===== src/rtl/free_list_mp.sv =====
// free_list_mp: multi-lane circular free list of physical tags with all-or-nothing allocation.
// Define FREE_LIST_CKPT_EN to add a single head-pointer checkpoint (save/restore).
module free_list_mp #(
    parameter int TAG_W    = 6,
    parameter int NUM_TAGS = 32,
    parameter int TAG_BASE = 32,
    parameter int ALLOC_W  = 2,
    parameter int FREE_W   = 2
) (
    input  logic                       clk,
    input  logic                       rst,
    input  logic [ALLOC_W-1:0]         alloc_req,
    output logic                       alloc_gnt,
    output logic [ALLOC_W*TAG_W-1:0]   alloc_tag,
    input  logic [FREE_W-1:0]          free_vld,
    input  logic [FREE_W*TAG_W-1:0]    free_tag,
    input  logic                       ckpt_save,
    input  logic                       ckpt_restore,
    output logic [$clog2(NUM_TAGS):0]  count,
    output logic                       empty,
    output logic                       full,
    output logic                       err_overflow
);
    localparam int AW = $clog2(NUM_TAGS);
    localparam int PW = AW + 1;

    logic [TAG_W-1:0] mem [NUM_TAGS];
    logic [PW-1:0]    head, tail, next_head, k, k_gnt, avail, n_free, n_acc;
    logic [PW-1:0]    off [FREE_W];
    logic [FREE_W-1:0] acc;
    logic             restore;

`ifdef FREE_LIST_CKPT_EN
    logic          ckpt_vld;
    logic [PW-1:0] ckpt_ptr;

    // Restore beats save; the snapshot holds the head after this cycle's grant.
    always_ff @(posedge clk or posedge rst) begin
        if (rst) begin
            ckpt_vld <= 1'b0;
            ckpt_ptr <= '0;
        end else if (restore) begin
            ckpt_vld <= 1'b0;
        end else if (ckpt_save) begin
            ckpt_vld <= 1'b1;
            ckpt_ptr <= head + k_gnt;
        end
    end

    assign restore   = ckpt_restore && ckpt_vld;
    assign next_head = restore ? ckpt_ptr : head + k_gnt;
`else
    logic unused_ckpt;

    assign unused_ckpt = ckpt_save | ckpt_restore;
    assign restore     = 1'b0;
    assign next_head   = head + k_gnt;
`endif

    assign count = tail - head;
    assign empty = count == '0;
    assign full  = count == PW'(NUM_TAGS);

    always_comb begin
        k = '0;
        for (int i = 0; i < ALLOC_W; i++)
            k = k + PW'(alloc_req[i]);
        alloc_gnt = (k != '0) && (k <= count) && !restore;
        k_gnt     = alloc_gnt ? k : '0;
        alloc_tag = '0;
        for (int i = 0; i < ALLOC_W; i++)
            if (alloc_gnt && alloc_req[i])
                alloc_tag[i*TAG_W +: TAG_W] = mem[head[AW-1:0] + AW'(i)];
        // Room left after this cycle's grant; lanes beyond it are dropped.
        avail  = PW'(NUM_TAGS) - count + k_gnt;
        n_free = '0;
        for (int j = 0; j < FREE_W; j++) begin
            off[j] = n_free;
            acc[j] = free_vld[j] && (n_free < avail);
            n_free = n_free + PW'(free_vld[j]);
        end
        n_acc = (n_free > avail) ? avail : n_free;
    end

    always_ff @(posedge clk or posedge rst) begin
        if (rst) begin
            head         <= '0;
            tail         <= PW'(NUM_TAGS);
            err_overflow <= 1'b0;
        end else begin
            head         <= next_head;
            tail         <= tail + n_acc;
            err_overflow <= err_overflow | (n_free > avail);
        end
    end

    always_ff @(posedge clk or posedge rst) begin
        if (rst) begin
            for (int i = 0; i < NUM_TAGS; i++)
                mem[i] <= TAG_W'(TAG_BASE + i);
        end else begin
            for (int j = 0; j < FREE_W; j++)
                if (acc[j])
                    mem[tail[AW-1:0] + off[j][AW-1:0]] <= free_tag[j*TAG_W +: TAG_W];
        end
    end
endmodule


===== config.mk =====
export PLATFORM = asap7
export DESIGN_NAME = free_list_mp
export DESIGN_NICKNAME = d
export VERILOG_FILES = /design/src/rtl/free_list_mp.sv
export SDC_FILE = /design/constraint.sdc
export NUM_CORES = 1
export LEC_CHECK = 0
export BUFFER_PORTS_ARGS = -buffer_cell BUFx2_ASAP7_75t_R
export CORE_UTILIZATION = 55
export CORNER = BC
export DETAILED_ROUTE_END_ITERATION = 8
export PLACE_DENSITY = 0.74
export SLEW_MARGIN = 30
export SYNTH_ARGS = -nofsm -noshare
export SYNTH_HDL_FRONTEND = slang
export SYNTH_SLANG_ARGS = --single-unit

===== constraint.sdc =====
# times in ps, capacitances in fF
create_clock -name clk -period 1150 [get_ports clk]
set_clock_uncertainty 5 [all_clocks]
set_input_delay 230 -clock clk [delete_from_list [all_inputs] [get_ports clk]]
set_output_delay 230 -clock clk [all_outputs]
set_load 2 [all_outputs]

== After elaboration in Yosys (flattened, before gate mapping) ==
Cells that the tools add are included.
Widths: inputs -> output; s select.
Storage, ports and cells
  input port bits: 20
  flip-flop bits (word level): 205
  output and inout port bits: 22
  word-level logic and storage cells: 87
Operators by class
  muxes and demuxes: 18
  order comparisons: 10
  reduce and logical (&&, ||, !) cells: 9
  equal/unequal tests: 1
  $add $sub $neg: 9
  bitwise gates (word level): 5
Operators by type and width (count)
  $bwmux 192: 2
  $mux 192: 2
  $bmux 6 s5: 2
  $demux 6 s5: 2
  $mux 6: 9
  $ge 6x6->1 const B: 4
  $not 5->6: 4
  $add 6x6->6: 2
  $lt 6x1->1 const B: 2
  $logic_and 1x1->1: 7
  $add 6x2->6: 1
  $eq 6x6->1 const B: 1
  $gt 2x6->1: 1
  $le 2x6->1: 1
  $logic_not 6->1: 1
  $lt 1x6->1: 1
  $lt 1x6->1 const A: 1
  $reduce_bool 6->1: 1
  $sub 6x6->6: 1
  $sub 6x6->6 const A: 1
  $add 5x1->5: 1
  $add 5x1->5 const B: 1
  $add 1x1->2: 2
  $mux 2: 1
  $or 1x1->1: 1

== Logic depth before layout (Yosys ltp) ==
Gate-level depths: netlist of the first run.
  depth after elaboration: 10
  mapped depth: 21
  gate-level depth less buffers: 16

== Least setup slack after synthesis of the first run ==
OpenSTA, ideal clock, no wires.
  kind: register to output
  from: reg head[0]
  to: out alloc_tag[4]
  required time: 915.0 ps
  cell stages (with the launch flop): 17
  buffers on the path: 4
  arrival: 362.8 ps
  slack: 552.2 ps
  path through: DFFASRHQNx1 -> BUFx2 -> INVx1 -> BUFx2 -> BUFx2 -> BUFx2 -> NAND2x1 -> FAx1 -> XOR2x2 -> XNOR2x2 -> OA31x2 -> NAND2x1 -> AO211x2 -> OR3x1 -> AND2x2 -> OA21x2 -> OA21x2
On the way
  longest elaborated chain between the ends: 5
  elaborated cells between the ends (all ways): 9
RTL lines
  start, declared: RTL line 28  | logic [PW-1:0] head, tail, next_head, k, k_gnt, avail, n_free, n_acc;
  start signal, assigned: RTL line 91  | head <= next_head;
  $sub 6x6->6 / $not 5->6 (equally long branches): RTL line 60, 73
  $le 2x6->1 / $bmux 6 s5 (equally long branches): RTL line 68, 73
  $logic_and 1x1->1 / $mux 6 (equally long branches): RTL line 68, 73
  $logic_and 1x1->1 / $mux 6 (equally long branches): RTL line 72, 73
  $mux 6 *: RTL line 72  | if (alloc_gnt && alloc_req[i])
  end, declared: RTL line 14  | output logic [ALLOC_W*TAG_W-1:0] alloc_tag,
Mark *: on every way between the ends. The rest lies on a longest branch, timed or not. The select of a mux whose other input is x is not followed.

== Worst setup path after layout of the first run ==
  from: reg head[1]
  to: out alloc_tag[10]
On the way
  longest elaborated chain between the ends: 6
  elaborated cells between the ends (all ways): 10
RTL lines
  $add 5x1->5: RTL line 73  | alloc_tag[i*TAG_W +: TAG_W] = mem[head[AW-1:0] + AW'(i)];
  $not 5->6 (implied by the code): RTL line 73
  $bmux 6 s5: RTL line 73
  $mux 6 (implied by the code) (2 in series): RTL line 73
  $mux 6 *: RTL line 72
Marks and branches as above.

==> impl_summary.txt, run 1 <==
----------------------------------------------------
[Outcome]
  Status ... completed

[Cells and area]
  Fraction of layout instances using a drive strength above 1 ... 32.6%
  Multi-input gate area ... 139 um2
  Register cell area after layout ... 77.7 um2
  Diodes inserted ... 0
  Layout area overhead ... 5.70%
  Area of all placed cells without fillers ... 250 um2
  Final-stage net count ... 2,016
  Number of filler cells placed in the layout ... 2,286

[Timing]
  Accumulated negative setup slack ... 0 ps
  Number of failing hold endpoints at the final stage ... 0
  Tightest hold margin ... 36.0 ps
  Transition time at the pin with the least slew margin ... 260 ps
  Max Clock Freq ... 1240 MHz
  Unrepaired setup endpoints after global routing ... no
  Worst slew slack as a fraction of its limit ... 18.7%
  Post-route fraction of the period consumed by the critical path ... 70.0%
  Post-layout min period ... 805 ps
  Final-report max-slew violation count ... 0
  Count of endpoints failing setup in the final report ... 0

[Floorplan]
  Y dimension of the die ... 22.7 um
  Area enclosed by the die boundary ... 518 um2
  Starting Density ... 55.8%
  Cell Rows ... 76
  Floorplan core area ... 424 um2
  Num ports ... 42
  Width of the die ... 22.7 um

[Logic synthesis]
  Xor/xnor cell area share of the yosys netlist ... 1.76%
  Synth Register Bits ... 205
  Cell types with the highest counts after synthesis ... INVx1_ASAP7_75t_R (208), DFFASRHQNx1_ASAP7_75t_R (205), OA21x2_ASAP7_75t_R (195)
  Most common cell in the netlist ... INVx1_ASAP7_75t_R
  Fraction of synthesized cell area taken by the top area cell type ... 32.8%
  Dominant combinational cell family by area after synthesis ... compound AO/OA/AOI/OAI gates
  Netlist area before placement ... 237 um2
  Adder-Cell Fraction of Synth Area ... 0.369%
  Biggest area contributors in the synthesized netlist ... DFFASRHQNx1_ASAP7_75t_R (33%), OA21x2_ASAP7_75t_R (8.4%), AO221x1_ASAP7_75t_R (8.0%), AO21x1_ASAP7_75t_R (5.9%), OA211x2_ASAP7_75t_R (5.3%)
  Average instance area after synthesis ... 0.128 um2
  Cell taking the most area after synthesis ... DFFASRHQNx1_ASAP7_75t_R
  Post-synthesis cell count ... 1,848
  Post-synthesis share of cell area spent on and, or, nand and nor gates ... 19.7%
  Yosys warning count ... 1
  Share of synthesized area occupied by flip-flops and latches ... 32.8%
  Share of the synthesized area in compound gates (AO/OA/AOI/OAI) ... 36.9%
  Count of different cell masters after synthesis ... 42
  Most instantiated flip-flop cell in the synthesis netlist ... DFFASRHQNx1_ASAP7_75t_R
  Proportion of synthesized flip-flops having asynchronous set or reset ... 100%

[Pwr]
  Pwr Total ... 2580 uW
  Largest voltage drop on the vdd net ... 0.00372 V
  PwrDens ... 10,300 nW/um2
  P_leak ... 0.127 uW

[Routing]
  Average wire length per cell after detail routing ... 3.34 um
  Routed M3 length ... 3360 um
  Antenna viol nets, final ... 0
  DRC Markers ... 0
  Initial drt markers ... 767
  Detailed Route WL ... 7220 um
  Mean number of vias per cell ... 9.46
  Total length of routed M4 wires ... 1390 um
  Vias after detailed routing ... 20,400
  Count of TritonRoute iterations in the first routing pass ... 6
  M2 Routed Length ... 2140 um

[GRT]
  Grt ovf ... 0
  Number of global-route vias before repair ... 17,100
  Global-route usage over all layers ... 16.4%
  Largest net degree at the start of global routing ... 107
  First-pass GRT wire length ... 10,300 um

[Place]
  Area of placed instances ... 244 um2
  Final RePlAce weighted congestion ... 0.651
  Port Buffer Count ... 39
  HPWL after DPL ... 4800 um

[Clocking]
  Hold bufs inserted after CTS ... 0
  Clock sinks ... 205
  Clock latency at the later pin of the worst-skew pair ... 77 ps
  Clock buffer count from CTS ... 26
  Max Buffers Root-to-Sink ... 3
  Number of buffers inserted to repair setup after CTS ... 0
  H-tree depth ... 1
  Resize count post-CTS ... 0
  Clock tree from TritonCTS ... built
  Clock Root Buffer ... BUFx4_ASAP7_75t_R
  Clock-pin slew of the registers on the worst-case setup and hold paths ... 12 ps

[Critical path]
  Reg-to-reg startpoint ... head[1]
  Crit. End Element ... output port
  Highest net fanout along the worst path ... 96
  Required arrival time at the worst endpoint ... 915 ps
  Arrival @ worst endpoint ... 570 ps
  Kind of launch point of the worst setup path ... register
  Start point of the critical path ... head[1]
  Worst Setup Path Type ... register to output port

[Flow run]
  Max-cap check violation count ... 0

[Hold path]
  Hold path start ... mem[101]
  Path type of the worst min-delay path ... register to register

----------------------------------------------------
==> critical path: stages (launching register included) <==
cell and delay (ps):
DFFASRHQNx1_ASAP7_75t_R 50, BUFx6f_ASAP7_75t_R 26, BUFx6f_ASAP7_75t_R 47, FAx1_ASAP7_75t_R 51
XOR2x2_ASAP7_75t_R 37, XNOR2x2_ASAP7_75t_R 22, OA31x2_ASAP7_75t_R 23, NAND2x1_ASAP7_75t_R 9
AO211x2_ASAP7_75t_R 22, OR3x1_ASAP7_75t_R 30, AND2x2_ASAP7_75t_R 26, OA211x2_ASAP7_75t_R 34
BUFx2_ASAP7_75t_R 17
==> routing by layer <==
layer / part of all wire, % / track usage [%] / vias up
M1: - / - / 6796
M2: 30 / 37.3 / 11000
M3: 46 / 32.5 / 2306
M4: 19 / 6.75 / 297
M5: 4.3 / 4.05 / 25
M6: 0.39 / 0.279 / 0
M7: 0 / 0 / -
==> registers in the layout, indices dropped and copies added (netlist names) <==
signal and count:
head 6, tail 6, err_overflow 1, mem 192
==> cells by family (layout without fill, tap and decap cells) <==
group / after synthesis / count (layout)
buf+inv: 351 / 308
fa+ha+maj: 5 / 5
other cells: 1 / 205
simple gates: 519 / 519
xor+xnor: 26 / 26
flops: 205 / 205
compound gates: 741 / 741
==> stage by stage <==
step / instances / setup slack (ps) / utilization (%)
global route: 2161 / 353 / 59.0
floorplan: 2052 / 256 / -
CTS: 2160 / 394 / 58.9
detailed placement: 2116 / 477 / 57.4
finish: 2161 / 345 / 59.0
global placement: 2116 / 478 / 57.4
==> area by class of cell <==
cell class	instances	area share (%)
tie cells	205	3.58
inverters	212	3.76
clock inverters	1	0.0291
flip-flops and latches	205	31.0
multi-input cells	1291	55.6
clock buffers	43	2.47
repair buffers	52	1.78
well taps	152	1.77
==> layout by cell type (no fill, tap or decap), types with 20 or more instances in the layout <==
master                   count
BUFx8_ASAP7_75t_R           29
INVx1_ASAP7_75t_R          206
AND2x2_ASAP7_75t_R         110
OA21x2_ASAP7_75t_R         195
OR2x2_ASAP7_75t_R           22
DFFASRHQNx1_ASAP7_75t_R    205
AND3x1_ASAP7_75t_R          90
AO221x1_ASAP7_75t_R        130
OR3x1_ASAP7_75t_R           74
TIEHIx1_ASAP7_75t_R        205
BUFx2_ASAP7_75t_R           50
NAND2x1_ASAP7_75t_R        119
XNOR2x2_ASAP7_75t_R         20
AO21x1_ASAP7_75t_R         161
NOR2x1_ASAP7_75t_R          58
OA22x2_ASAP7_75t_R          58
OR4x1_ASAP7_75t_R           26
OA211x2_ASAP7_75t_R        107
==> final timing paths <==
| check | endpoint | slack (ps) | depth (start not counted) |
|---|---|---|---|
| min | mem[101] | 36 | 1 |
| max | alloc_tag[10] | 345 | 12 |
| min reg2reg | mem[101] | 36 | 1 |
| max reg2reg | mem[14] | 442 | 15 |
| max in group asynchronous | mem[103] | 765 | 3 |
| min in group asynchronous | mem[157] | 180 | 2 |
==> where the power goes <==
part	leakage (uW)	switching [uW]	internal, uW
Combinational	0.0976	921	841
Clock	0.00517	100	133
Sequential	0.0239	118	463
Total	0.127	1140	1440
Note: power is estimated with default switching activity, not from simulation.
==> run 2, diff against run 1 <==
--- a/config.mk
+++ b/config.mk
@@ -5,11 +5,12 @@
 export SDC_FILE = /design/constraint.sdc
 export NUM_CORES = 1
 export LEC_CHECK = 0
+export ABC_AREA = 1
 export BUFFER_PORTS_ARGS = -buffer_cell BUFx2_ASAP7_75t_R
 export CORE_UTILIZATION = 55
 export CORNER = BC
 export DETAILED_ROUTE_END_ITERATION = 8
-export PLACE_DENSITY = 0.74
+export PLACE_DENSITY = 0.76
 export SLEW_MARGIN = 30
 export SYNTH_ARGS = -nofsm -noshare
 export SYNTH_HDL_FRONTEND = slang
==> constraint.sdc (replaced) <==
# times in ps, capacitances in fF
create_clock -name clk -period 720 [get_ports clk]
set_clock_uncertainty 5 [all_clocks]
set_input_delay 144 -clock clk [delete_from_list [all_inputs] [get_ports clk]]
set_output_delay 144 -clock clk [all_outputs]
set_load 2 [all_outputs]
==> impl_summary.txt, run 2 <==
----------------------------------------------------
[Logic synthesis]
  Average instance area after synthesis ... 0.131 um2 (was 0.128 um2)
  Synth Register Bits ... 205 (unchanged)
  Post-synthesis cell count ... 1,993 (was 1,848)
  Cell taking the most area after synthesis ... DFFASRHQNx1_ASAP7_75t_R (unchanged)
  Most common cell in the netlist ... NOR2x1_ASAP7_75t_R (was INVx1_ASAP7_75t_R)
  Proportion of synthesized flip-flops having asynchronous set or reset ... 100% (unchanged)
  Biggest area contributors in the synthesized netlist ... DFFASRHQNx1_ASAP7_75t_R (30%), NAND3x1_ASAP7_75t_R (13%), NOR2x1_ASAP7_75t_R (9.2%), AOI21x1_ASAP7_75t_R (8.5%), NAND2x1_ASAP7_75t_R (7.7%) (was DFFASRHQNx1_ASAP7_75t_R (33%), OA21x2_ASAP7_75t_R (8.4%), AO221x1_ASAP7_75t_R (8.0%), AO21x1_ASAP7_75t_R (5.9%), OA211x2_ASAP7_75t_R (5.3%))
  Yosys warning count ... 1 (unchanged)
  Netlist area before placement ... 261 um2 (was 237 um2)
  Count of different cell masters after synthesis ... 44 (was 42)
  Share of synthesized area occupied by flip-flops and latches ... 29.8% (was 32.8%)
  Fraction of synthesized cell area taken by the top area cell type ... 29.8% (was 32.8%)
  Most instantiated flip-flop cell in the synthesis netlist ... DFFASRHQNx1_ASAP7_75t_R (unchanged)
  Cell types with the highest counts after synthesis ... NOR2x1_ASAP7_75t_R (275), INVx1_ASAP7_75t_R (259), NAND2x1_ASAP7_75t_R (229) (was INVx1_ASAP7_75t_R (208), DFFASRHQNx1_ASAP7_75t_R (205), OA21x2_ASAP7_75t_R (195))

[Routing]
  DRC Markers ... 0 (unchanged)
  Mean number of vias per cell ... 8.55 (was 9.46)
  Count of TritonRoute iterations in the first routing pass ... 6 (unchanged)
  Average wire length per cell after detail routing ... 2.99 um (was 3.34 um)
  Detailed Route WL ... 6880 um (was 7220 um)
  Vias after detailed routing ... 19,700 (was 20,400)
  Antenna viol nets, final ... 0 (unchanged)
  Initial drt markers ... 540 (was 767)

[Critical path]
  Crit. End Element ... output port (unchanged)
  Arrival @ worst endpoint ... 473 ps (was 570 ps)
  Kind of launch point of the worst setup path ... register (unchanged)
  Maximum single-stage delay on the critical path ... 72 ps (was 51 ps)
  Register-to-register setup slack ... 135 ps (was 442 ps)
  Critical Path Slowest Stage Cell ... DFFASRHQNx1_ASAP7_75t_R (was FAx1_ASAP7_75t_R)
  CP Cell Sequence ... BUFx3 -> INVx1 -> BUFx3 -> NOR2x1 -> NOR2x1 -> INVx1 -> OA21x2 -> AO21x1 -> AO22x1 -> OA21x2 -> OA21x2 -> BUFx2 (was BUFx6f -> BUFx6f -> FAx1 -> XOR2x2 -> XNOR2x2 -> OA31x2 -> NAND2x1 -> AO211x2 -> OR3x1 -> AND2x2 -> OA211x2 -> BUFx2)
  Start point of the critical path ... head[2] (was head[1])
  Highest net fanout along the worst path ... 21 (was 96)
  Sum of buffers and inverters on the critical path ... 5 (was 3)
  End point of the critical path ... alloc_tag[11] (was alloc_tag[10])
  Reg-to-reg endpoint ... mem[151] (was mem[14])
  Worst Setup Path Type ... register to output port (unchanged)
  Reg-to-reg startpoint ... head[3] (was head[1])
  Top cell by count, worst path ... OA21x2_ASAP7_75t_R (was BUFx6f_ASAP7_75t_R)
  Worst Reg-to-Reg Cells ... 17 (was 15)
  Critical Path Stages ... 12 (unchanged)
  Required arrival time at the worst endpoint ... 571 ps (was 915 ps)
  Cell class contributing the biggest share of worst-path delay ... buffers and inverters (unchanged)

[Clocking]
  Clock-pin slew of the registers on the worst-case setup and hold paths ... 15 ps (was 12 ps)
  Clock buffer count from CTS ... 14 (was 26)
  Number of buffers inserted to repair setup after CTS ... 0 (unchanged)
  Clock sinks ... 205 (unchanged)
  Clock Root Buffer ... BUFx8_ASAP7_75t_R (was BUFx4_ASAP7_75t_R)
  Clock latency at the later pin of the worst-skew pair ... 65 ps (was 77 ps)
  Clock tree from TritonCTS ... built (unchanged)
  H-tree depth ... 1 (unchanged)
  Max Buffers Root-to-Sink ... 3 (unchanged)
  Hold bufs inserted after CTS ... 0 (unchanged)
  Resize count post-CTS ... 0 (unchanged)

[Floorplan]
  Width of the die ... 23.8 um (was 22.7 um)
  Starting Density ... 55.6% (was 55.8%)
  Floorplan core area ... 469 um2 (was 424 um2)
  Num ports ... 42 (unchanged)
  Y dimension of the die ... 23.8 um (was 22.7 um)
  Cell Rows ... 80 (was 76)
  Area enclosed by the die boundary ... 565 um2 (was 518 um2)

[Cells and area]
  Layout area overhead ... 5.27% (was 5.70%)
  Leading registers by flop count ... mem: 192 flops, head: 6 flops, tail: 6 flops (unchanged)
  Leading cell type in the layout, fill and taps excluded ... NOR2x1_ASAP7_75t_R (was INVx1_ASAP7_75t_R)
  Fraction of layout instances using a drive strength above 1 ... 12.3% (was 32.6%)
  Commonest cells after routing, fill and taps aside ... NOR2x1_ASAP7_75t_R (273), INVx1_ASAP7_75t_R (258), NAND2x1_ASAP7_75t_R (229) (was INVx1_ASAP7_75t_R (206), DFFASRHQNx1_ASAP7_75t_R (205), TIEHIx1_ASAP7_75t_R (205))
  Diodes inserted ... 0 (unchanged)
  Register bank with the most flops ... mem (unchanged)
  Final-stage net count ... 2,156 (was 2,016)
  Max FFs per register ... 192 (unchanged)

[GRT]
  First-pass GRT wire length ... 10,100 um (was 10,300 um)
  Largest net degree at the start of global routing ... 88 (was 107)
  Global-route usage over all layers ... 14.4% (was 16.4%)
  Number of global-route vias before repair ... 17,100 (about the same)
  Grt ovf ... 0 (unchanged)

[Timing]
  Unrepaired setup endpoints after global routing ... no (unchanged)
  Post-route fraction of the period consumed by the critical path ... 86.4%
  Final-report max-slew violation count ... 0 (unchanged)
  Accumulated negative setup slack ... 0 ps (unchanged)
  Post-layout min period ... 622 ps
  Number of failing hold endpoints at the final stage ... 0 (unchanged)
  Worst slew slack as a fraction of its limit ... 33.4% (was 18.7%)
  Transition time at the pin with the least slew margin ... 213 ps (was 260 ps)
  Max Clock Freq ... 1610 MHz
  Count of endpoints failing setup in the final report ... 0 (unchanged)

[Outcome]
  Status ... completed (unchanged)

[Place]
  HPWL after DPL ... 4630 um (was 4800 um)
  Final RePlAce weighted congestion ... 0.644 (was 0.651)
  Port Buffer Count ... 39 (unchanged)

[Flow run]
  Max-cap check violation count ... 0 (unchanged)

[Hold path]
  Path type of the worst min-delay path ... register to register (unchanged)
  Number of cells traversed by the worst hold path ... 2 (was 1)

[Pwr]
  Largest voltage drop on the vdd net ... 0.00755 V (was 0.00372 V)
  PwrDens ... 12,900 nW/um2 (was 10,300 nW/um2)
  Pwr Total ... 3550 uW (was 2580 uW)
  P_leak ... 0.144 uW (was 0.127 uW)

----------------------------------------------------
==> run 2: cell count changes after synthesis, sizes merged, moves of 58 or more <==
cell   delta
NOR2    +223
NAND3   +217
AOI21   +173
AO21    -128
NAND2   +121
OA21    -112
OA211   -105
AO22     +99
AND2     -96
OR3      -74
AND3     -69
AO221    -69
INV      +58
==> run 2: power breakdown <==
group	internal, uW	switching [uW]
Combinational	890	1510
Clock	197	168
Sequential	680	102
==> run 2: final cells by class <==
class / instances / area, um2
fill: 2449 / 194
multi-input combinational: 1374 / 160
clock inverter: 2 / 0.408
tie: 205 / 8.97
sequential: 205 / 77.7
tap: 160 / 4.67
inverter: 270 / 12.1
timing repair buffer: 63 / 5.76
clock buffer: 21 / 5.12
==> run 2: logic make-up (layout without fill, tap and decap cells) <==
logic type	count (synthesis)	count (layout)	synth area share, %
other	1	205	0.0168
and+or+nand+nor	802	802	34.2
xor gates and xnor gates	27	27	1.67
adders and majority gates	3	3	0.235
buffers and inverters	413	356	8.96
AOI/OAI and AO/OA	542	542	25.1
DFF	205	205	29.8
==> run 2: through the flow <==
step                      hold WS (ps)  utilization [%]  instance area, um2  instances  setup WS, ps
after floorplan                   42.0                -                 270       2197           238
after global placement            41.2             57.2                 268       2274           158
after detailed placement          41.4             57.2                 268       2274           155
after CTS                         41.9             58.3                 274       2297           114
after global routing              44.4             58.5                 275       2300          94.4
final                             41.7             58.5                 275       2300          98.0
==> run 2: per-layer routing <==
layer  wire length (um)  global-route usage, %
M4                 1090                   3.91
M6                    6                      0
M5                  165                   2.11
M3                 3530                   31.0
M2                 2090                   32.9
M7                    0                      0
==> run 2: worst reg2reg max path, delay by kind of cell (launching register included) <==
kind	cells	stage delay, ps
AOI/OAI and AO/OA	7	139
xor gates and xnor gates	1	32
adders and majority gates	1	55
buffers and inverters	2	63
DFF	1	90
and+or+nand+nor	6	198
==> run 2: how the worst min path moves through the flow <==
stage | from | end | slack [ps]
after floorplan | mem[109] | mem[109] | 42
after global placement | err_overflow | err_overflow | 41
after detailed placement | err_overflow | err_overflow | 41
after CTS | err_overflow | err_overflow | 42
after global routing | err_overflow | err_overflow | 44
final | err_overflow | err_overflow | 42
==> run 3, diff against run 2 <==
--- a/config.mk
+++ b/config.mk
@@ -10,7 +10,7 @@
 export CORE_UTILIZATION = 55
 export CORNER = BC
 export DETAILED_ROUTE_END_ITERATION = 8
-export PLACE_DENSITY = 0.76
+export PLACE_DENSITY_LB_ADDON = 0.12
 export SLEW_MARGIN = 30
 export SYNTH_ARGS = -nofsm -noshare
 export SYNTH_HDL_FRONTEND = slang
==> impl_summary.txt, run 3 (synthesis results as in run 2) <==
----------------------------------------------------
[Pwr]
  Net switching component of the power ... 1790 uW (was 1780 uW)
  Clock group share of total power ... 10.4% (was 10.3%)
  PwrDens ... 12,900 nW/um2 (about the same)
  Cell internal power dissipation ... 1760 uW (was 1770 uW)
  Switching Fraction ... 50.3% (was 50.2%)
  Portion of total power attributed to sequential cells ... 22.0% (was 22.1%)
  Power share of the combinational group ... 67.6% (was 67.7%)
  P_leak ... 0.143 uW (was 0.144 uW)
  Largest voltage drop on the vdd net ... 0.00606 V (was 0.00755 V)

[Floorplan]
  Width of the die ... 23.8 um (unchanged)
  Num ports ... 42 (unchanged)
  Floorplan core area ... 469 um2 (unchanged)
  Cell Rows ... 80 (unchanged)
  Starting Density ... 55.6% (unchanged)
  Y dimension of the die ... 23.8 um (unchanged)
  Area enclosed by the die boundary ... 565 um2 (unchanged)

[Timing]
  Tightest hold margin ... 42.5 ps (was 41.7 ps)
  Post-route fraction of the period consumed by the critical path ... 85.0% (was 86.4%)
  Final-report max-slew violation count ... 0 (unchanged)
  Post-layout min period ... 612 ps (was 622 ps)
  Number of failing hold endpoints at the final stage ... 0 (unchanged)
  Max Clock Freq ... 1630 MHz (was 1610 MHz)
  Worst slew slack as a fraction of its limit ... 21.0% (was 33.4%)
  Transition time at the pin with the least slew margin ... 253 ps (was 213 ps)
  Setup slack of the critical path after layout ... 108 ps (was 98.0 ps)
  Accumulated negative setup slack ... 0 ps (unchanged)
  Unrepaired setup endpoints after global routing ... no (unchanged)
  Count of endpoints failing setup in the final report ... 0 (unchanged)

[Clocking]
  Hold bufs inserted after CTS ... 0 (unchanged)
  H-tree depth ... 1 (unchanged)
  Clock Root Buffer ... BUFx8_ASAP7_75t_R (unchanged)
  Clock sinks ... 205 (unchanged)
  Clock-pin slew of the registers on the worst-case setup and hold paths ... 21 ps (was 15 ps)
  Clock latency at the later pin of the worst-skew pair ... 68 ps (was 65 ps)
  Number of buffers inserted to repair setup after CTS ... 0 (unchanged)
  Max Buffers Root-to-Sink ... 3 (unchanged)
  Resize count post-CTS ... 0 (unchanged)
  Clock buffer count from CTS ... 14 (unchanged)
  Clock tree from TritonCTS ... built (unchanged)

[Place]
  Area of placed instances ... 268 um2 (about the same)
  Port Buffer Count ... 39 (unchanged)
  Final RePlAce weighted congestion ... 0.650 (was 0.644)
  Minimum setup slack after placement ... 145 ps (was 155 ps)
  HPWL after DPL ... 4750 um (was 4630 um)

[Cells and area]
  Final-stage net count ... 2,154 (was 2,156)
  Register bank with the most flops ... mem (unchanged)
  Register cell area after layout ... 77.7 um2 (unchanged)
  Max FFs per register ... 192 (unchanged)
  Multi-input gate area ... 160 um2 (about the same)
  Leading registers by flop count ... mem: 192 flops, head: 6 flops, tail: 6 flops (unchanged)
  Area of all placed cells without fillers ... 274 um2 (was 275 um2)
  Fraction of layout instances using a drive strength above 1 ... 12.3% (about the same)
  Diodes inserted ... 0 (unchanged)
  Leading cell type in the layout, fill and taps excluded ... NOR2x1_ASAP7_75t_R (unchanged)
  Layout area overhead ... 5.09% (was 5.27%)
  Commonest cells after routing, fill and taps aside ... NOR2x1_ASAP7_75t_R (272), INVx1_ASAP7_75t_R (258), NAND2x1_ASAP7_75t_R (229) (was NOR2x1_ASAP7_75t_R (273), INVx1_ASAP7_75t_R (258), NAND2x1_ASAP7_75t_R (229))
  Number of filler cells placed in the layout ... 2,586 (was 2,449)

[Hold path]
  Hold path start ... err_overflow (unchanged)
  Path type of the worst min-delay path ... register to register (unchanged)
  Min-Delay Endpoint ... err_overflow (unchanged)
  Number of cells traversed by the worst hold path ... 2 (unchanged)

[GRT]
  Number of global-route vias before repair ... 16,900 (was 17,100)
  First-pass GRT wire length ... 10,300 um (was 10,100 um)
  Global-route usage over all layers ... 14.9% (was 14.4%)
  Grt ovf ... 0 (unchanged)
  Largest net degree at the start of global routing ... 79 (was 88)

[Routing]
  Detailed Route WL ... 7090 um (was 6880 um)
  M2 Routed Length ... 2350 um (was 2090 um)
  Antenna viol nets, final ... 0 (unchanged)
  DRC Markers ... 0 (unchanged)
  Mean number of vias per cell ... 8.51 (was 8.55)
  Count of TritonRoute iterations in the first routing pass ... 5 (was 6)
  Vias after detailed routing ... 19,600 (was 19,700)
  Initial drt markers ... 492 (was 540)
  Total length of routed M4 wires ... 969 um (was 1090 um)
  Average wire length per cell after detail routing ... 3.08 um (was 2.99 um)
  Routed M3 length ... 3590 um (was 3530 um)

[Critical path]
  Worst Setup Path Type ... register to output port (unchanged)
  Arrival @ worst endpoint ... 463 ps (was 473 ps)
  Required arrival time at the worst endpoint ... 571 ps (about the same)
  Crit. End Element ... output port (unchanged)
  Worst Reg-to-Reg Cells ... 17 (unchanged)
  Reg-to-reg startpoint ... head[2] (was head[3])
  Highest net fanout along the worst path ... 46 (was 21)
  Reg-to-reg endpoint ... mem[103] (was mem[151])
  Kind of launch point of the worst setup path ... register (unchanged)
  Register-to-register setup slack ... 126 ps (was 135 ps)

[Flow run]
  Max-cap check violation count ... 0 (unchanged)

[Outcome]
  Status ... completed (unchanged)

----------------------------------------------------
[run 3: worst max path at each step]
stage	start	to	slack [ps]	cells after the start
final	head[1]	alloc_tag[9]	108	10
after global routing	head[2]	alloc_tag[11]	108	11
after CTS	head[2]	alloc_tag[11]	130	11
after detailed placement	head[2]	mem[105]	145	17
after global placement	head[2]	mem[80]	144	19
after floorplan	rst	mem[0]	238	1
[run 3: cell type report]
| type | instances | area share [%] |
|---|---|---|
| multi-input combinational | 1374 | 58.3 |
| sequential | 205 | 28.4 |
| inverter | 270 | 4.42 |
| tie | 205 | 3.27 |
| timing repair buffer | 61 | 1.93 |
| clock buffer | 18 | 1.81 |
| tap | 160 | 1.70 |
| clock inverter | 6 | 0.186 |
[run 3: through the flow]
step | util [%] | power (uW) | std cells
2_1_floorplan | - | 2830 | 2197
3_3_place_gp | 57.2 | 3130 | 2274
3_5_place_dp | 57.2 | 3140 | 2274
4_1_cts | 58.4 | 3510 | 2298
5_1_grt | 58.4 | 3640 | 2299
6_report | 58.4 | 3550 | 2299
[run 3: power by group through the flow]
stage / logic, uW / clock network, uW / registers [uW]
2_1_floorplan: 2070 / 0 / 760
3_3_place_gp: 2340 / 0 / 790
3_5_place_dp: 2350 / 0 / 792
4_1_cts: 2360 / 370 / 783
5_1_grt: 2470 / 382 / 791
6_report: 2400 / 369 / 782
[run 3: layer usage]
layer,share of wire (%),track usage [%]
M7,0,0
M6,0.17,0.0657
M4,14,3.93
M2,33,34.8
M5,2.3,2.04
M3,51,31.6
[run 3: worst max-delay path, cell delays in order, from the launching register on]
cell and delay (ps):
DFFASRHQNx1_ASAP7_75t_R 66, BUFx3_ASAP7_75t_R 32, AND2x2_ASAP7_75t_R 55, BUFx3_ASAP7_75t_R 45, AO22x1_ASAP7_75t_R 40, AO221x1_ASAP7_75t_R 25
OA21x2_ASAP7_75t_R 18, OA21x2_ASAP7_75t_R 15, OA21x2_ASAP7_75t_R 18, OA21x2_ASAP7_75t_R 19, BUFx2_ASAP7_75t_R 17
